File: src/rtl/ctrl_pkg.sv
// Shared types and constants for the multi-cycle MIPS main control unit:
// state encoding, opcode and ALU-op codes, and the decoded control bundle.
package ctrl_pkg;

  typedef enum logic [3:0] {
    S_IDLE   = 4'd0,
    S_FETCH  = 4'd1,
    S_DECODE = 4'd2,
    S_MEMADR = 4'd3,
    S_MEMRD  = 4'd4,
    S_MEMWB  = 4'd5,
    S_MEMWR  = 4'd6,
    S_EXEC   = 4'd7,
    S_ALUWB  = 4'd8,
    S_IEXEC  = 4'd9,
    S_IWB    = 4'd10,
    S_BRANCH = 4'd11,
    S_JUMP   = 4'd12,
    S_ERR    = 4'd13
  } state_e;

  localparam logic [5:0] OP_RTYPE = 6'b000000;
  localparam logic [5:0] OP_J     = 6'b000010;
  localparam logic [5:0] OP_BEQ   = 6'b000100;
  localparam logic [5:0] OP_BNE   = 6'b000101;
  localparam logic [5:0] OP_ADDI  = 6'b001000;
  localparam logic [5:0] OP_SLTI  = 6'b001010;
  localparam logic [5:0] OP_SLTIU = 6'b001011;
  localparam logic [5:0] OP_ANDI  = 6'b001100;
  localparam logic [5:0] OP_ORI   = 6'b001101;
  localparam logic [5:0] OP_XORI  = 6'b001110;
  localparam logic [5:0] OP_LW    = 6'b100011;
  localparam logic [5:0] OP_SW    = 6'b101011;

  localparam logic [3:0] ALUOP_RTYPE = 4'b0000;
  localparam logic [3:0] ALUOP_ADD   = 4'b0010;
  localparam logic [3:0] ALUOP_BEQ   = 4'b0100;
  localparam logic [3:0] ALUOP_BNE   = 4'b0101;

  typedef struct packed {
    logic       pc_write;
    logic       branch;
    logic       branch_ne;
    logic       i_or_d;
    logic       mem_read;
    logic       mem_write;
    logic       ir_write;
    logic       reg_dst;
    logic       mem_to_reg;
    logic       reg_write;
    logic       alu_src_a;
    logic [1:0] alu_src_b;
    logic [1:0] pc_src;
    logic [3:0] alu_op;
  } ctrl_out_t;

  // Immediate ALU ops pass opcode[3:0] straight through as their ALU-op code.
  function automatic logic is_imm_alu(input logic [5:0] op);
    case (op)
      OP_ADDI, OP_SLTI, OP_SLTIU, OP_ANDI, OP_ORI, OP_XORI: return 1'b1;
      default: return 1'b0;
    endcase
  endfunction

endpackage

File: src/rtl/ctrl_out_dec.sv
// Combinational decoder from registered state (plus opcode and mem_ready)
// to the datapath control bundle.
module ctrl_out_dec
  import ctrl_pkg::*;
(
  input  state_e      state,
  input  logic [5:0]  opcode,
  input  logic        mem_ready,
  output ctrl_out_t   ctl
);

  always_comb begin
    ctl        = '0;
    ctl.alu_op = ALUOP_ADD;
    case (state)
      S_FETCH: begin
        ctl.mem_read  = 1'b1;
        ctl.alu_src_b = 2'b01;
        ctl.pc_src    = 2'b00;
        ctl.ir_write  = mem_ready;
        ctl.pc_write  = mem_ready;
      end
      S_DECODE: ctl.alu_src_b = 2'b11;
      S_MEMADR: begin
        ctl.alu_src_a = 1'b1;
        ctl.alu_src_b = 2'b10;
      end
      S_MEMRD: begin
        ctl.mem_read = 1'b1;
        ctl.i_or_d   = 1'b1;
      end
      S_MEMWB: begin
        ctl.reg_write  = 1'b1;
        ctl.mem_to_reg = 1'b1;
      end
      S_MEMWR: begin
        ctl.mem_write = 1'b1;
        ctl.i_or_d    = 1'b1;
      end
      S_EXEC: begin
        ctl.alu_src_a = 1'b1;
        ctl.alu_op    = ALUOP_RTYPE;
      end
      S_ALUWB: begin
        ctl.reg_write = 1'b1;
        ctl.reg_dst   = 1'b1;
      end
      S_IEXEC: begin
        ctl.alu_src_a = 1'b1;
        ctl.alu_src_b = 2'b10;
        ctl.alu_op    = opcode[3:0];
      end
      S_IWB: ctl.reg_write = 1'b1;
      S_BRANCH: begin
        ctl.alu_src_a = 1'b1;
        ctl.pc_src    = 2'b01;
        if (opcode == OP_BNE) begin
          ctl.alu_op    = ALUOP_BNE;
          ctl.branch_ne = 1'b1;
        end else begin
          ctl.alu_op = ALUOP_BEQ;
          ctl.branch = 1'b1;
        end
      end
      S_JUMP: begin
        ctl.pc_write = 1'b1;
        ctl.pc_src   = 2'b10;
      end
      default: ;
    endcase
  end

endmodule

File: src/rtl/ctrl_multiciclo.sv
// Multi-cycle MIPS main control FSM with mem_ready stall and optional wait
// timeout. Define CTRL_ILLEGAL_TRAP_EN to trap illegal opcodes into S_ERR.
//
// state    | meaning
// S_IDLE   | post-reset, all outputs idle
// S_FETCH  | instruction read, PC+4 (waits on mem_ready)
// S_DECODE | register read, branch target into ALUOut
// S_MEMADR | lw/sw address generation
// S_MEMRD  | data read (waits on mem_ready)
// S_MEMWB  | load write-back
// S_MEMWR  | data write (waits on mem_ready)
// S_EXEC   | R-type execute
// S_ALUWB  | R-type write-back to rd
// S_IEXEC  | immediate ALU execute
// S_IWB    | immediate write-back to rt
// S_BRANCH | beq/bne compare and conditional PC load
// S_JUMP   | jump target PC load
// S_ERR    | illegal opcode or wait timeout, held until reset
module ctrl_multiciclo
  import ctrl_pkg::*;
#(
  parameter int MEM_WAIT_MAX = 0
) (
  input  logic       clk,
  input  logic       rst_n,
  input  logic [5:0] opcode,
  input  logic       mem_ready,
  output logic       pc_write,
  output logic       branch,
  output logic       branch_ne,
  output logic       i_or_d,
  output logic       mem_read,
  output logic       mem_write,
  output logic       ir_write,
  output logic       reg_dst,
  output logic       mem_to_reg,
  output logic       reg_write,
  output logic       alu_src_a,
  output logic [1:0] alu_src_b,
  output logic [1:0] pc_src,
  output logic [3:0] alu_op,
  output logic       illegal,
  output logic [3:0] state_o
);

  localparam int CW = (MEM_WAIT_MAX > 1) ? $clog2(MEM_WAIT_MAX) : 1;

  state_e      state;
  logic        illegal_q;
  logic [CW-1:0] stall_cnt;
  logic        stalled;
  logic        timeout;
  ctrl_out_t   ctl;

  assign stalled = !mem_ready &&
                   (state == S_FETCH || state == S_MEMRD || state == S_MEMWR);
  assign timeout = (MEM_WAIT_MAX != 0) && stalled &&
                   (stall_cnt == CW'(MEM_WAIT_MAX - 1));

  always_ff @(posedge clk or negedge rst_n) begin
    if (!rst_n) begin
      state     <= S_IDLE;
      illegal_q <= 1'b0;
      stall_cnt <= '0;
    end else if (timeout) begin
      state     <= S_ERR;
      illegal_q <= 1'b1;
      stall_cnt <= '0;
    end else begin
      // Counter only advances while holding in a wait state, so any state
      // change (always a non-stalled cycle) clears it for the next entry.
      if (stalled && MEM_WAIT_MAX != 0) stall_cnt <= stall_cnt + 1'b1;
      else                              stall_cnt <= '0;
      case (state)
        S_IDLE:   state <= S_FETCH;
        S_FETCH:  if (mem_ready) state <= S_DECODE;
        S_DECODE: begin
          if (opcode == OP_LW || opcode == OP_SW)      state <= S_MEMADR;
          else if (opcode == OP_RTYPE)                 state <= S_EXEC;
          else if (opcode == OP_BEQ || opcode == OP_BNE) state <= S_BRANCH;
          else if (is_imm_alu(opcode))                 state <= S_IEXEC;
          else if (opcode == OP_J)                     state <= S_JUMP;
          else begin
`ifdef CTRL_ILLEGAL_TRAP_EN
            state     <= S_ERR;
            illegal_q <= 1'b1;
`else
            state <= S_FETCH;
`endif
          end
        end
        S_MEMADR: state <= (opcode == OP_LW) ? S_MEMRD : S_MEMWR;
        S_MEMRD:  if (mem_ready) state <= S_MEMWB;
        S_MEMWB:  state <= S_FETCH;
        S_MEMWR:  if (mem_ready) state <= S_FETCH;
        S_EXEC:   state <= S_ALUWB;
        S_ALUWB:  state <= S_FETCH;
        S_IEXEC:  state <= S_IWB;
        S_IWB:    state <= S_FETCH;
        S_BRANCH: state <= S_FETCH;
        S_JUMP:   state <= S_FETCH;
        S_ERR:    state <= S_ERR;
        default:  state <= S_ERR;
      endcase
    end
  end

  ctrl_out_dec u_out_dec (
    .state     (state),
    .opcode    (opcode),
    .mem_ready (mem_ready),
    .ctl       (ctl)
  );

  assign pc_write   = ctl.pc_write;
  assign branch     = ctl.branch;
  assign branch_ne  = ctl.branch_ne;
  assign i_or_d     = ctl.i_or_d;
  assign mem_read   = ctl.mem_read;
  assign mem_write  = ctl.mem_write;
  assign ir_write   = ctl.ir_write;
  assign reg_dst    = ctl.reg_dst;
  assign mem_to_reg = ctl.mem_to_reg;
  assign reg_write  = ctl.reg_write;
  assign alu_src_a  = ctl.alu_src_a;
  assign alu_src_b  = ctl.alu_src_b;
  assign pc_src     = ctl.pc_src;
  assign alu_op     = ctl.alu_op;
  assign illegal    = illegal_q;
  assign state_o    = state;

endmodule

File: config.mk
export PLATFORM = asap7
export DESIGN_NAME = ctrl_multiciclo
export DESIGN_NICKNAME = d
export VERILOG_FILES = /design/src/rtl/ctrl_pkg.sv /design/src/rtl/ctrl_out_dec.sv /design/src/rtl/ctrl_multiciclo.sv
export SDC_FILE = /design/constraint.sdc
export NUM_CORES = 1
export LEC_CHECK = 0
export BUFFER_PORTS_ARGS = -buffer_cell BUFx2_ASAP7_75t_R
export CORE_AREA = 0.5 0.5 5.8 6
export CORNER = TC
export CTS_CLUSTER_SIZE = 20
export DETAILED_ROUTE_END_ITERATION = 10
export DIE_AREA = 0 0 6.3 6.5
export PLACE_DENSITY = 0.66
export RECOVER_POWER = 25
export SETUP_SLACK_MARGIN = 40.0
export SYNTH_ARGS = -nofsm -noshare
export SYNTH_HDL_FRONTEND = slang
export SYNTH_HIERARCHICAL = 1
export SYNTH_MINIMUM_KEEP_SIZE = 0
export SYNTH_SLANG_ARGS = --single-unit
File: constraint.sdc
# times in ps, capacitances in fF
create_clock -name clk -period 370 [get_ports clk]
set_clock_uncertainty 20 [all_clocks]
set_input_delay 111 -clock clk [delete_from_list [all_inputs] [get_ports clk]]
set_output_delay 111 -clock clk [all_outputs]
set_load 10 [all_outputs]
==> summary.txt, run 1 <==
Run status
  • Outcome: completed

Yosys
  • Count of mapped cells out of synthesis: 99
  • Fraction of post-synthesis cell area in the top cell type by area: 14.3%
  • Top post-synthesis cells by area: DFFASRHQNx1_ASAP7_75t_R, BUFx6f_ASAP7_75t_R, OA21x2_ASAP7_75t_R, AND3x1_ASAP7_75t_R, NOR2x1_ASAP7_75t_R
  • Synthesis-stage register bit count: 4
  • Library cell with the largest summed area after synthesis: DFFASRHQNx1_ASAP7_75t_R
  • Cell Area, Synth: 10.6 µm²
  • Warnings, synthesis: 33
  • Post-synthesis cell type count: 33
  • Post-synthesis area per instance: 0.107 µm²
  • Register area share after synthesis: 14.3%

Route
  • Vias after detailed routing: 1159
  • Overall routed net length: 300 µm
  • M2 Wirelength: 100 µm
  • Detailed Routing Iterations Pass 1: 3
  • Routed wire length on M3: 168 µm
  • M4 wirelength from detailed routing: 14 µm
  • Remaining routing DRC violations: 0
  • Routed Antenna Nets: 0
  • Vias per std cell: 5.74
  • Number of DRC violations after detailed-routing iteration 0: 13
  • Average wire per cell in the routed design: 1.49 µm

Global routing
  • Via count of the first global-routing pass: 1122
  • First-pass GRT wire length: 463 µm
  • Largest net degree at the start of global routing: 10
  • Total GRT Usage: 8.59%
  • Total gr overflow: 0

STA
  • Max Fclk: 2.70 GHz
  • Setup repair after global routing missed its margin: yes
  • Final Cycle Share: 100%
  • Max Slew Vio Count: 0
  • Number of hold violations in the final report: 0
  • Worst setup slack after layout: 0.108 ps
  • Slew at the pin with the worst max-slew slack: 50.0 ps
  • Final number of setup-violating endpoints: 0
  • Min Clock Period, post-route: 370 ps
  • WHS: 48.7 ps
  • Headroom to the max-slew limit: 84.4%

CTS
  • Number of sinks handled by clock tree synthesis: 4
  • Maximum level of the CTS H-tree: 1
  • Number of clock buffers inserted by TritonCTS: 3
  • Hold Buf Count CTS: 0
  • CTS root buf: BUFx2_ASAP7_75t_R
  • Clock-pin transition on the worst setup and hold timing paths: 10 ps
  • Worst-skew pair later-pin latency: 34 ps
  • Largest buffer count on any clock path: 2
  • CTS tree: done

Critical path
  • Worst reg2reg setup slack: 110 ps
  • Critical path startpoint category: flop
  • CP arrival: 239 ps
  • Biggest fanout along the worst timing path: 6
  • Required arrival time at the worst endpoint: 239 ps
  • Crit Path Class: flop to output pin
  • Type of destination of the critical path: output pin

Finish
  • Final core area utilization: 71.2%
  • Filler instances: 141
  • Most frequent standard cell in the layout excluding fill and tap cells: BUFx3_ASAP7_75t_R
  • Ant diodes: 0
  • Number of flip-flops under the largest register name: 4
  • Nets: 173
  • Commonest non-fill, non-tap cells in the layout: BUFx3_ASAP7_75t_R, BUFx6f_ASAP7_75t_R, BUFx2_ASAP7_75t_R, OA21x2_ASAP7_75t_R, OR3x1_ASAP7_75t_R
  • Area overhead of the layout relative to synthesis: 89.4%
  • Number of cells in the finished layout apart from fillers: 202
  • Fraction of layout instances using a drive strength above 1: 70.4%

Run
  • Reported max-cap violation count: 0

Power and ir drop
  • Static power due to leakage: 23.5 nW
  • Power per cell area: 21900 mW/mm²
  • Total power of the final layout: 0.000440 W
  • IR drop worst, VDD: 13.0 mV

Floorplan
  • Width of the die: 6.30 µm
  • Number of standard-cell rows in the floorplan: 20
  • Core region area: 28.3 µm²
  • Vertical die dimension: 6.50 µm
  • Area of the die: 41.0 µm²
  • Number of ports placed on the die boundary: 33
  • Initial core utilization: 37.6%

Placed design
  • Place WS: -14.7 ps
  • HPWL after DPL: 194 µm
  • Cell count after placement: 181
  • Port bufs: 31
  • Final Wtd Congestion: 0.473

Worst hold path
  • Hold Path Class: input pin to asynchronous set/reset pin
==> final timing paths <==
kind | to | depth (start not counted) | start
max | pc_write | 6 | state_o[1]$_DFFE_PN0P_
min | state_o[2]$_DFFE_PN0P_ | 1 | rst_n
max reg2reg | state_o[0]$_DFFE_PN0P_ | 7 | state_o[1]$_DFFE_PN0P_
min reg2reg | state_o[0]$_DFFE_PN0P_ | 4 | state_o[3]$_DFFE_PN0P_
max in group asynchronous | state_o[1]$_DFFE_PN0P_ | 1 | rst_n
min in group clk | state_o[0]$_DFFE_PN0P_ | 4 | state_o[3]$_DFFE_PN0P_
==> cell usage after synthesis, drive strengths merged <==
cell and instances:
INV 18, AND3 8, OA21 8, BUF 7, NOR2 7, OR3 7, AND2 6, AO21 6
AND4 5, DFFASRHQN 4, AND5 3, XNOR2 3, AO221 2, AOI21 2, NAND2 2, OA211 2
AO22 1, AO32 1, AOI211 1, OR2 1, OR4 1, OR5 1, TIEHI 1, TIELO 1
XOR2 1
==> worst max-delay path, cell delays in order, from the launching register on <==
cell                     delay [ps]
DFFASRHQNx1_ASAP7_75t_R          65
INVx3_ASAP7_75t_R                22
BUFx6f_ASAP7_75t_R               23
NOR2x2_ASAP7_75t_R               11
AND4x2_ASAP7_75t_R               37
OR2x6_ASAP7_75t_R                25
BUFx12f_ASAP7_75t_R              18
==> power breakdown <==
group | total (W) | leakage, nW | switching (W) | internal, W
registers | 0.0000251 | 0.686 | 0.00000380 | 0.0000213
clock network | 0.0000134 | 0.205 | 0.00000520 | 0.00000815
logic | 0.000402 | 22.6 | 0.000218 | 0.000184
total | 0.000440 | 23.5 | 0.000227 | 0.000214
==> metrics by stage <==
| stage | setup TNS (ps) | instance area (µm²) |
|---|---|---|
| 2_1_floorplan | -85.8 | 11.6 |
| 3_3_place_gp | -23.0 | 15.2 |
| 3_5_place_dp | -28.6 | 15.2 |
| 4_1_cts | 0 | 18.6 |
| 5_1_grt | -16.8 | 20.1 |
| 6_report | 0 | 20.1 |
==> cell type report <==
class / instances / area (µm²) / area share [%]
timing repair inverter: 1 / 0.0875 / 0.434
inverter: 18 / 1.36 / 6.73
timing repair buffer: 63 / 7.76 / 38.5
sequential: 4 / 1.52 / 7.53
tap: 40 / 1.17 / 5.79
tie: 5 / 0.219 / 1.09
clock buffer: 3 / 0.219 / 1.09
multi-input combinational: 68 / 7.81 / 38.8
==> layer usage <==
layer  global-route usage, %  share of wire (%)  vias to the layer above
M1                         -                  -                      461
M2                      17.4                 33                      615
M3                      18.7                 56                       54
M4                      1.50                4.7                       29
M5                      3.93                5.3                        0
M6                         0                  0                        0
M7                         0                  0                        -
==> repair_timing <==
action                     4_1_cts  5_1_grt
cloned                           1        1
hold endpoints to repair         0        0
pin swaps                        9        4
setup buffers                   13        3
setup endpoints to repair       21       22
gates resized for setup         63       27
==> cell families after synthesis <==
| family | after synthesis | synth area share [%] |
|---|---|---|
| and+or+nand+nor | 41 | 36.8 |
| buffers and inverters | 25 | 18.2 |
| AOI/OAI and AO/OA | 23 | 23.7 |
| xor gates and xnor gates | 4 | 6.17 |
| DFF | 4 | 14.3 |
| other | 2 | 0.823 |
Note: power is estimated with default switching activity, not from simulation.
==> inputs of run 2 (changes only) <==
--- a/config.mk
+++ b/config.mk
@@ -6,12 +6,12 @@
 export NUM_CORES = 1
 export LEC_CHECK = 0
 export BUFFER_PORTS_ARGS = -buffer_cell BUFx2_ASAP7_75t_R
-export CORE_AREA = 0.5 0.5 5.8 6
+export CORE_AREA = 0.5 0.5 5.6 6.3
 export CORNER = TC
 export CTS_CLUSTER_SIZE = 20
 export DETAILED_ROUTE_END_ITERATION = 10
-export DIE_AREA = 0 0 6.3 6.5
-export PLACE_DENSITY = 0.66
+export DIE_AREA = 0 0 6.1 6.8
+export PLACE_DENSITY = 0.65
 export RECOVER_POWER = 25
 export SETUP_SLACK_MARGIN = 40.0
 export SYNTH_ARGS = -nofsm -noshare
==> run 2 against run 1 <==
The flow now finishes with violations (negative setup slack). Non-clock buffer count fell by 3. Sequential power is essentially flat. Sequential share of layout area about the same. Utilization down 0.88 points. Largest power group unchanged.
==> summary.txt, run 2 (synthesis results as in run 1) <==
Placed design
  • Port bufs: 31 (unchanged)
  • Final Wtd Congestion: 0.560 (+18%)
  • Post-place instance area: 15.2 µm² (+0.38%)
  • HPWL after DPL: 197 µm (+1.5%)
  • Place WS: -17.6 ps (-2.97 ps)

Run status
  • Outcome: finished, violations left
  • Violations in the final reports: negative setup slack

Critical path
  • Cell-by-cell listing of the critical path: INVx3, INVx5, OR4x2, INVx4, AND2x4, BUFx12f
  • Required arrival time at the worst endpoint: 239 ps (about the same)
  • CP arrival: 240 ps (about the same)
  • Critical Path Max Stage Delay: 67 ps (+2 ps)
  • Critical Path Source: state_o[1]$_DFFE_PN0P_
  • Reg2Reg Launch Point: state_o[2]$_DFFE_PN0P_
  • Slowest cell on crit path: DFFASRHQNx1_ASAP7_75t_R
  • Critical path startpoint category: flop
  • Crit Path Class: flop to output pin
  • Type of destination of the critical path: output pin
  • Biggest fanout along the worst timing path: 6 (unchanged)

Power and ir drop
  • Comb power frac: 91.3% (about the same)
  • IR drop worst, VDD: 9.85 mV (-24%)
  • Clock group share of total power: 2.9% (about the same)
  • Power per cell area: 22000 mW/mm² (+0.80%)
  • Sw frac: 50.6% (-0.88 points)
  • Static power due to leakage: 23.4 nW (-0.23%)
  • Net switching power: 0.000223 W (-1.5%)
  • Total internal power: 0.000218 W (+2.0%)
  • Register share of total power: 5.7% (about the same)

CTS
  • Number of sinks handled by clock tree synthesis: 4 (unchanged)
  • Largest buffer count on any clock path: 2 (unchanged)
  • CTS root buf: BUFx2_ASAP7_75t_R
  • Clock-pin transition on the worst setup and hold timing paths: 9 ps (about the same)
  • Hold Buf Count CTS: 0 (unchanged)
  • Worst-skew pair later-pin latency: 34 ps (about the same)
  • CTS tree: done
  • Maximum level of the CTS H-tree: 1 (unchanged)
  • Number of clock buffers inserted by TritonCTS: 3 (unchanged)

Finish
  • Most frequent standard cell in the layout excluding fill and tap cells: BUFx3_ASAP7_75t_R
  • Cell area after layout: 20.0 µm² (-0.58%)
  • Commonest non-fill, non-tap cells in the layout: BUFx3_ASAP7_75t_R, BUFx6f_ASAP7_75t_R, BUFx2_ASAP7_75t_R, OA21x2_ASAP7_75t_R
  • Nets: 170 (-1.7%)
  • Ant diodes: 0 (unchanged)
  • Area overhead of the layout relative to synthesis: 88.3%
  • Fraction of layout instances using a drive strength above 1: 67.9% (-2.4 points)
  • Number of flip-flops under the largest register name: 4 (unchanged)

Run
  • Reported max-cap violation count: 0 (unchanged)

Global routing
  • Largest net degree at the start of global routing: 11 (+1)
  • First-pass GRT wire length: 474 µm (+2.4%)
  • Total GRT Usage: 9.27% (+0.68 points)
  • Via count of the first global-routing pass: 1144 (+2.0%)
  • Total gr overflow: 0 (unchanged)

STA
  • Final TNS setup: -1.52 ps (-1.52 ps)
  • Final Cycle Share: 100% (+0.26 points)
  • Final number of setup-violating endpoints: 2 (+2)
  • Worst setup slack after layout: -0.842 ps (-0.950 ps)
  • Slew at the pin with the worst max-slew slack: 50.2 ps (+0.295 ps)
  • Headroom to the max-slew limit: 84.3% (-0.092 points)
  • Min Clock Period, post-route: 371 ps (+0.950 ps)
  • Number of hold violations in the final report: 0 (unchanged)
  • Max Fclk: 2.70 GHz (-0.26%)
  • Max Slew Vio Count: 0 (unchanged)
  • Setup repair after global routing missed its margin: yes

Route
  • Number of DRC violations after detailed-routing iteration 0: 26 (+13)
  • Overall routed net length: 278 µm (-7.3%)
  • Remaining routing DRC violations: 0 (unchanged)
  • Routed Antenna Nets: 0 (unchanged)
  • Vias per std cell: 5.70 (-0.63%)
  • Detailed Routing Iterations Pass 1: 2 (-1)
  • Average wire per cell in the routed design: 1.38 µm (-6.9%)
  • Vias after detailed routing: 1146 (-1.1%)

Worst hold path
  • Hold Path Class: input pin to asynchronous set/reset pin

Floorplan
  • Core region area: 28.5 µm² (+0.67%)
  • Number of ports placed on the die boundary: 33 (unchanged)
  • Area of the die: 41.5 µm² (+1.3%)
  • Vertical die dimension: 6.80 µm (+4.6%)
  • Initial core utilization: 37.3% (-0.25 points)
  • Number of standard-cell rows in the floorplan: 21 (+5.0%)
  • Width of the die: 6.10 µm (-3.2%)
-- run 2: changes by cell type in the layout (fill, tap and decap cells not counted) --
cell	before	now
INVx2_ASAP7_75t_R	4	2
AND3x1_ASAP7_75t_R	5	6
BUFx4f_ASAP7_75t_R	3	0
BUFx3_ASAP7_75t_R	25	24
AND2x4_ASAP7_75t_R	2	3
INVx5_ASAP7_75t_R	1	2
BUFx12f_ASAP7_75t_R	6	7
BUFx6f_ASAP7_75t_R	21	22
INVx4_ASAP7_75t_R	4	3
INVx1_ASAP7_75t_R	4	6
AND2x2_ASAP7_75t_R	4	3
BUFx2_ASAP7_75t_R	11	10
AND3x4_ASAP7_75t_R	2	1
-- run 2: per-layer routing --
| metal | part of all wire, % | global-route usage [%] | routed length, µm |
|---|---|---|---|
| M4 | 6.1 | 2.23 | 17 |
| M2 | 33 | 17.2 | 92 |
| M6 | 0 | 0 | 0 |
| M3 | 55 | 20.9 | 153 |
| M5 | 5.0 | 4.61 | 14 |
| M7 | 0 | 0 | 0 |
-- run 2: timing repair --
action | CTS | global route
cloned | 1 | 0
setup buffers | 12 | 2
setup endpoints to repair | 21 | 22
pin swaps | 9 | 2
gates resized for setup | 73 | 13
-- run 2: final cells by class --
class                   count  area (µm²)
repair buffers             60        7.65
inverters                  18        1.34
well taps                  42        1.22
fillers                   159        8.46
repair inverters            1      0.0875
tie cells                   5       0.219
clock buffers               3       0.219
multi-input cells          68        7.76
flip-flops and latches      4        1.52
-- run 2: path summary, 6_finish.rpt --
| check | end | slack, ps | cells past startpoint |
|---|---|---|---|
| max | branch_ne | -0.8 | 6 |
| min | state_o[2]$_DFFE_PN0P_ | 49 | 1 |
| max reg2reg | state_o[1]$_DFFE_PN0P_ | 97 | 7 |
| min reg2reg | state_o[0]$_DFFE_PN0P_ | 79 | 3 |
| max in group asynchronous | state_o[0]$_DFFE_PN0P_ | 267 | 1 |
| min in group clk | state_o[0]$_DFFE_PN0P_ | 79 | 3 |
-- run 2: stage by stage --
step,cells,power (W),hold slack (ps),utilization [%]
2_1_floorplan,102,0.000297,51.3,-
3_3_place_gp,183,0.000326,65.4,53.5
3_5_place_dp,183,0.000326,65.5,53.5
4_1_cts,199,0.000423,48.7,67.6
5_1_grt,201,0.000453,46.6,70.3
6_report,201,0.000441,48.8,70.3
-- run 2: critical path, delay by kind of cell (launching register included) --
| kind | cells | cell delay [ps] |
|---|---|---|
| buf+inv | 4 | 66 |
| flops | 1 | 67 |
| simple gates | 2 | 68 |
-- run 2: power by group through the flow --
stage / logic [W] / registers (W) / clock network [W]
3_5_place_dp: 0.000295 / 0.0000312 / 0
3_3_place_gp: 0.000294 / 0.0000310 / 0
5_1_grt: 0.000413 / 0.0000258 / 0.0000143
2_1_floorplan: 0.000269 / 0.0000280 / 0
4_1_cts: 0.000385 / 0.0000253 / 0.0000131
6_report: 0.000403 / 0.0000252 / 0.0000130
==> inputs of run 3 (changes only) <==
--- a/config.mk
+++ b/config.mk
@@ -6,12 +6,12 @@
 export NUM_CORES = 1
 export LEC_CHECK = 0
 export BUFFER_PORTS_ARGS = -buffer_cell BUFx2_ASAP7_75t_R
-export CORE_AREA = 0.5 0.5 5.6 6.3
+export CORE_AREA = 0.5 0.5 5.8 6
 export CORNER = TC
 export CTS_CLUSTER_SIZE = 20
 export DETAILED_ROUTE_END_ITERATION = 10
-export DIE_AREA = 0 0 6.1 6.8
-export PLACE_DENSITY = 0.65
+export DIE_AREA = 0 0 6.3 6.5
+export PLACE_DENSITY = 0.66
 export RECOVER_POWER = 25
 export SETUP_SLACK_MARGIN = 40.0
 export SYNTH_ARGS = -nofsm -noshare
==> constraint.sdc (replaced) <==
# times in ps, capacitances in fF
create_clock -name clk -period 450 [get_ports clk]
set_clock_uncertainty 20 [all_clocks]
set_input_delay 135 -clock clk [delete_from_list [all_inputs] [get_ports clk]]
set_output_delay 135 -clock clk [all_outputs]
set_load 10 [all_outputs]
==> run 3 against run 2 <==
The flow now finishes without violations. Cell count is 6.5% lower. Die area is 1.3% lower. Utilization decreased by 12 points. Count of clock-buffer cells in the layout stayed put. Critical path depth fell by 1. Register-to-register slack improved by 110 ps. Global-route usage down 1.7 points. Non-clock buffer count fell by 10. Wire length shrank 6.5%.
==> summary.txt, run 3 (synthesis results as in run 1) <==
Route
  • Overall routed net length: 260 µm (-6.5%)
  • Detailed Routing Iterations Pass 1: 2 (unchanged)
  • Vias per std cell: 5.86 (+2.8%)
  • Average wire per cell in the routed design: 1.38 µm (about the same)
  • Remaining routing DRC violations: 0 (unchanged)
  • Vias after detailed routing: 1102 (-3.8%)
  • Routed Antenna Nets: 0 (unchanged)
  • Number of DRC violations after detailed-routing iteration 0: 4 (-85%)

Finish
  • Number of cells in the finished layout apart from fillers: 188 (-6.5%)
  • Fraction of layout instances using a drive strength above 1: 64.2% (-3.7 points)
  • Area overhead of the layout relative to synthesis: 54.2%
  • Cell area after layout: 16.4 µm² (-18%)
  • Ant diodes: 0 (unchanged)
  • Number of flip-flops under the largest register name: 4 (unchanged)
  • Commonest non-fill, non-tap cells in the layout: BUFx2_ASAP7_75t_R, BUFx3_ASAP7_75t_R, OA21x2_ASAP7_75t_R, AND3x1_ASAP7_75t_R, OR3x1_ASAP7_75t_R
  • Nets: 159 (-6.5%)
  • Final core area utilization: 57.9% (-12 points)
  • Most frequent standard cell in the layout excluding fill and tap cells: BUFx2_ASAP7_75t_R

CTS
  • Maximum level of the CTS H-tree: 1 (unchanged)
  • Number of sinks handled by clock tree synthesis: 4 (unchanged)
  • Largest buffer count on any clock path: 2 (unchanged)
  • Clock-pin transition on the worst setup and hold timing paths: 10 ps (about the same)
  • Worst-skew pair later-pin latency: 34 ps (about the same)
  • Hold Buf Count CTS: 0 (unchanged)
  • CTS root buf: BUFx2_ASAP7_75t_R
  • CTS tree: done
  • Number of clock buffers inserted by TritonCTS: 3 (unchanged)

Power and ir drop
  • Comb power frac: 88.6% (-2.7 points)
  • Register share of total power: 7.7% (+2.0 points)
  • IR drop worst, VDD: 10.7 mV (+9.1%)
  • Clock group share of total power: 3.7% (+0.8 points)
  • Net switching power: 0.000165 W (-26%)
  • Power per cell area: 17900 mW/mm² (-19%)
  • Total internal power: 0.000128 W (-41%)
  • Static power due to leakage: 15.6 nW (-33%)
  • Sw frac: 56.2% (+5.6 points)

Floorplan
  • Width of the die: 6.30 µm (+3.3%)
  • Initial core utilization: 37.6% (+0.25 points)
  • Area of the die: 41.0 µm² (-1.3%)
  • Vertical die dimension: 6.50 µm (-4.4%)
  • Number of standard-cell rows in the floorplan: 20 (-4.8%)
  • Core region area: 28.3 µm² (-0.67%)
  • Number of ports placed on the die boundary: 33 (unchanged)

Critical path
  • Biggest fanout along the worst timing path: 3 (-3)
  • Critical path startpoint category: input pin
  • Buffering stage count on the worst path with inverters included: 2 (-2)
  • Cell-by-cell listing of the critical path: BUFx12f, NOR2x2, AND5x2, OA21x2, BUFx6f
  • Total stage count of the critical path: 5 (-1)
  • Required arrival time at the worst endpoint: 295 ps (+56 ps)
  • CP arrival: 255 ps (+15 ps)
  • Slowest cell on crit path: AND5x2_ASAP7_75t_R
  • R2R cell count: 5 (-2)
  • Worst reg2reg setup slack: 204 ps (+107 ps)
  • Critical Path Max Stage Delay: 45 ps (-22 ps)
  • Crit Path Class: input pin to output pin
  • CP top delay family: simple AND/OR/NAND/NOR gates
  • Type of destination of the critical path: output pin

Placed design
  • Final Wtd Congestion: 0.530 (-5.3%)
  • Post-place instance area: 14.1 µm² (-7.2%)
  • HPWL after DPL: 179 µm (-9.2%)
  • Cell count after placement: 173 (-5.5%)
  • Port bufs: 31 (unchanged)

Global routing
  • Total gr overflow: 0 (unchanged)
  • Total GRT Usage: 7.53% (-1.7 points)
  • Via count of the first global-routing pass: 999 (-13%)
  • First-pass GRT wire length: 409 µm (-14%)
  • Largest net degree at the start of global routing: 16 (+5)

Worst hold path
  • Hold Path Class: flop to flop
  • Number of cells on the worst hold path: 2

STA
  • Max Slew Vio Count: 0 (unchanged)
  • Headroom to the max-slew limit: 84.0% (-0.32 points)
  • Number of hold violations in the final report: 0 (unchanged)
  • Max Fclk: 2.44 GHz
  • Setup repair after global routing missed its margin: yes
  • Slew at the pin with the worst max-slew slack: 51.3 ps (+1.03 ps)
  • Final number of setup-violating endpoints: 0 (-2)
  • Final TNS setup: 0 ps (+1.52 ps)
  • Min Clock Period, post-route: 410 ps
  • Final Cycle Share: 91.1%

Run
  • Reported max-cap violation count: 0 (unchanged)

Run status
  • Outcome: completed
run 3: routing by layer:
metal,vias up,wire length (µm),track usage (%)
M7,-,0,0
M6,0,0,0
M5,0,10,2.55
M4,25,23,2.01
M3,78,139,16.7
M2,564,86,15.1
M1,435,-,-
run 3: timing repair:
action / 4_1_cts / 5_1_grt
gates resized for setup: 15 / 15
endpoints found under the setup margin: 13 / 8
setup buffers: 7 / 5
pin swaps: 2 / 4
cloned: 0 / 0
run 3: cell type report:
| class | count | area, µm² |
|---|---|---|
| multi-input combinational | 68 | 7.49 |
| sequential | 4 | 1.52 |
| clock buffer | 3 | 0.219 |
| tap | 40 | 1.17 |
| tie | 5 | 0.219 |
| fill | 162 | 11.9 |
| timing repair buffer | 50 | 4.64 |
| inverter | 18 | 1.14 |
run 3: power by group through the flow:
stage | Sequential, W | Clock, W | Combinational (W)
after floorplan | 0.0000230 | 0 | 0.000207
after global placement | 0.0000251 | 0 | 0.000225
after detailed placement | 0.0000246 | 0 | 0.000226
after CTS | 0.0000228 | 0.0000111 | 0.000246
after global routing | 0.0000230 | 0.0000115 | 0.000268
final | 0.0000227 | 0.0000108 | 0.000260
run 3: path summary, 6_finish.rpt:
path,endpoint,startpoint
max in group asynchronous,state_o[0]$_DFFE_PN0P_,rst_n
setup / recovery,alu_op[0],opcode[4]
hold / removal,state_o[0]$_DFFE_PN0P_,state_o[3]$_DFFE_PN0P_
min in group asynchronous,state_o[1]$_DFFE_PN0P_,rst_n
hold reg to reg,state_o[0]$_DFFE_PN0P_,state_o[3]$_DFFE_PN0P_
setup reg to reg,state_o[1]$_DFFE_PN0P_,state_o[2]$_DFFE_PN0P_
run 3: metrics by stage:
| stage | hold slack, ps | total power [W] | worst slack, ps |
|---|---|---|---|
| after CTS | 66.1 | 0.000280 | 41.0 |
| after global routing | 69.4 | 0.000302 | 35.4 |
| final | 66.8 | 0.000294 | 40.1 |
| after detailed placement | 58.2 | 0.000251 | 15.7 |
| after global placement | 59.8 | 0.000250 | 18.0 |
| after floorplan | 51.3 | 0.000230 | 35.7 |
run 3: worst reg2reg max path: cells and delay by family, from the launching register on:
family	cells	stage delay, ps
flops	1	67
simple gates	2	57
compound gates	1	37
buf+inv	1	35
xor+xnor	1	24
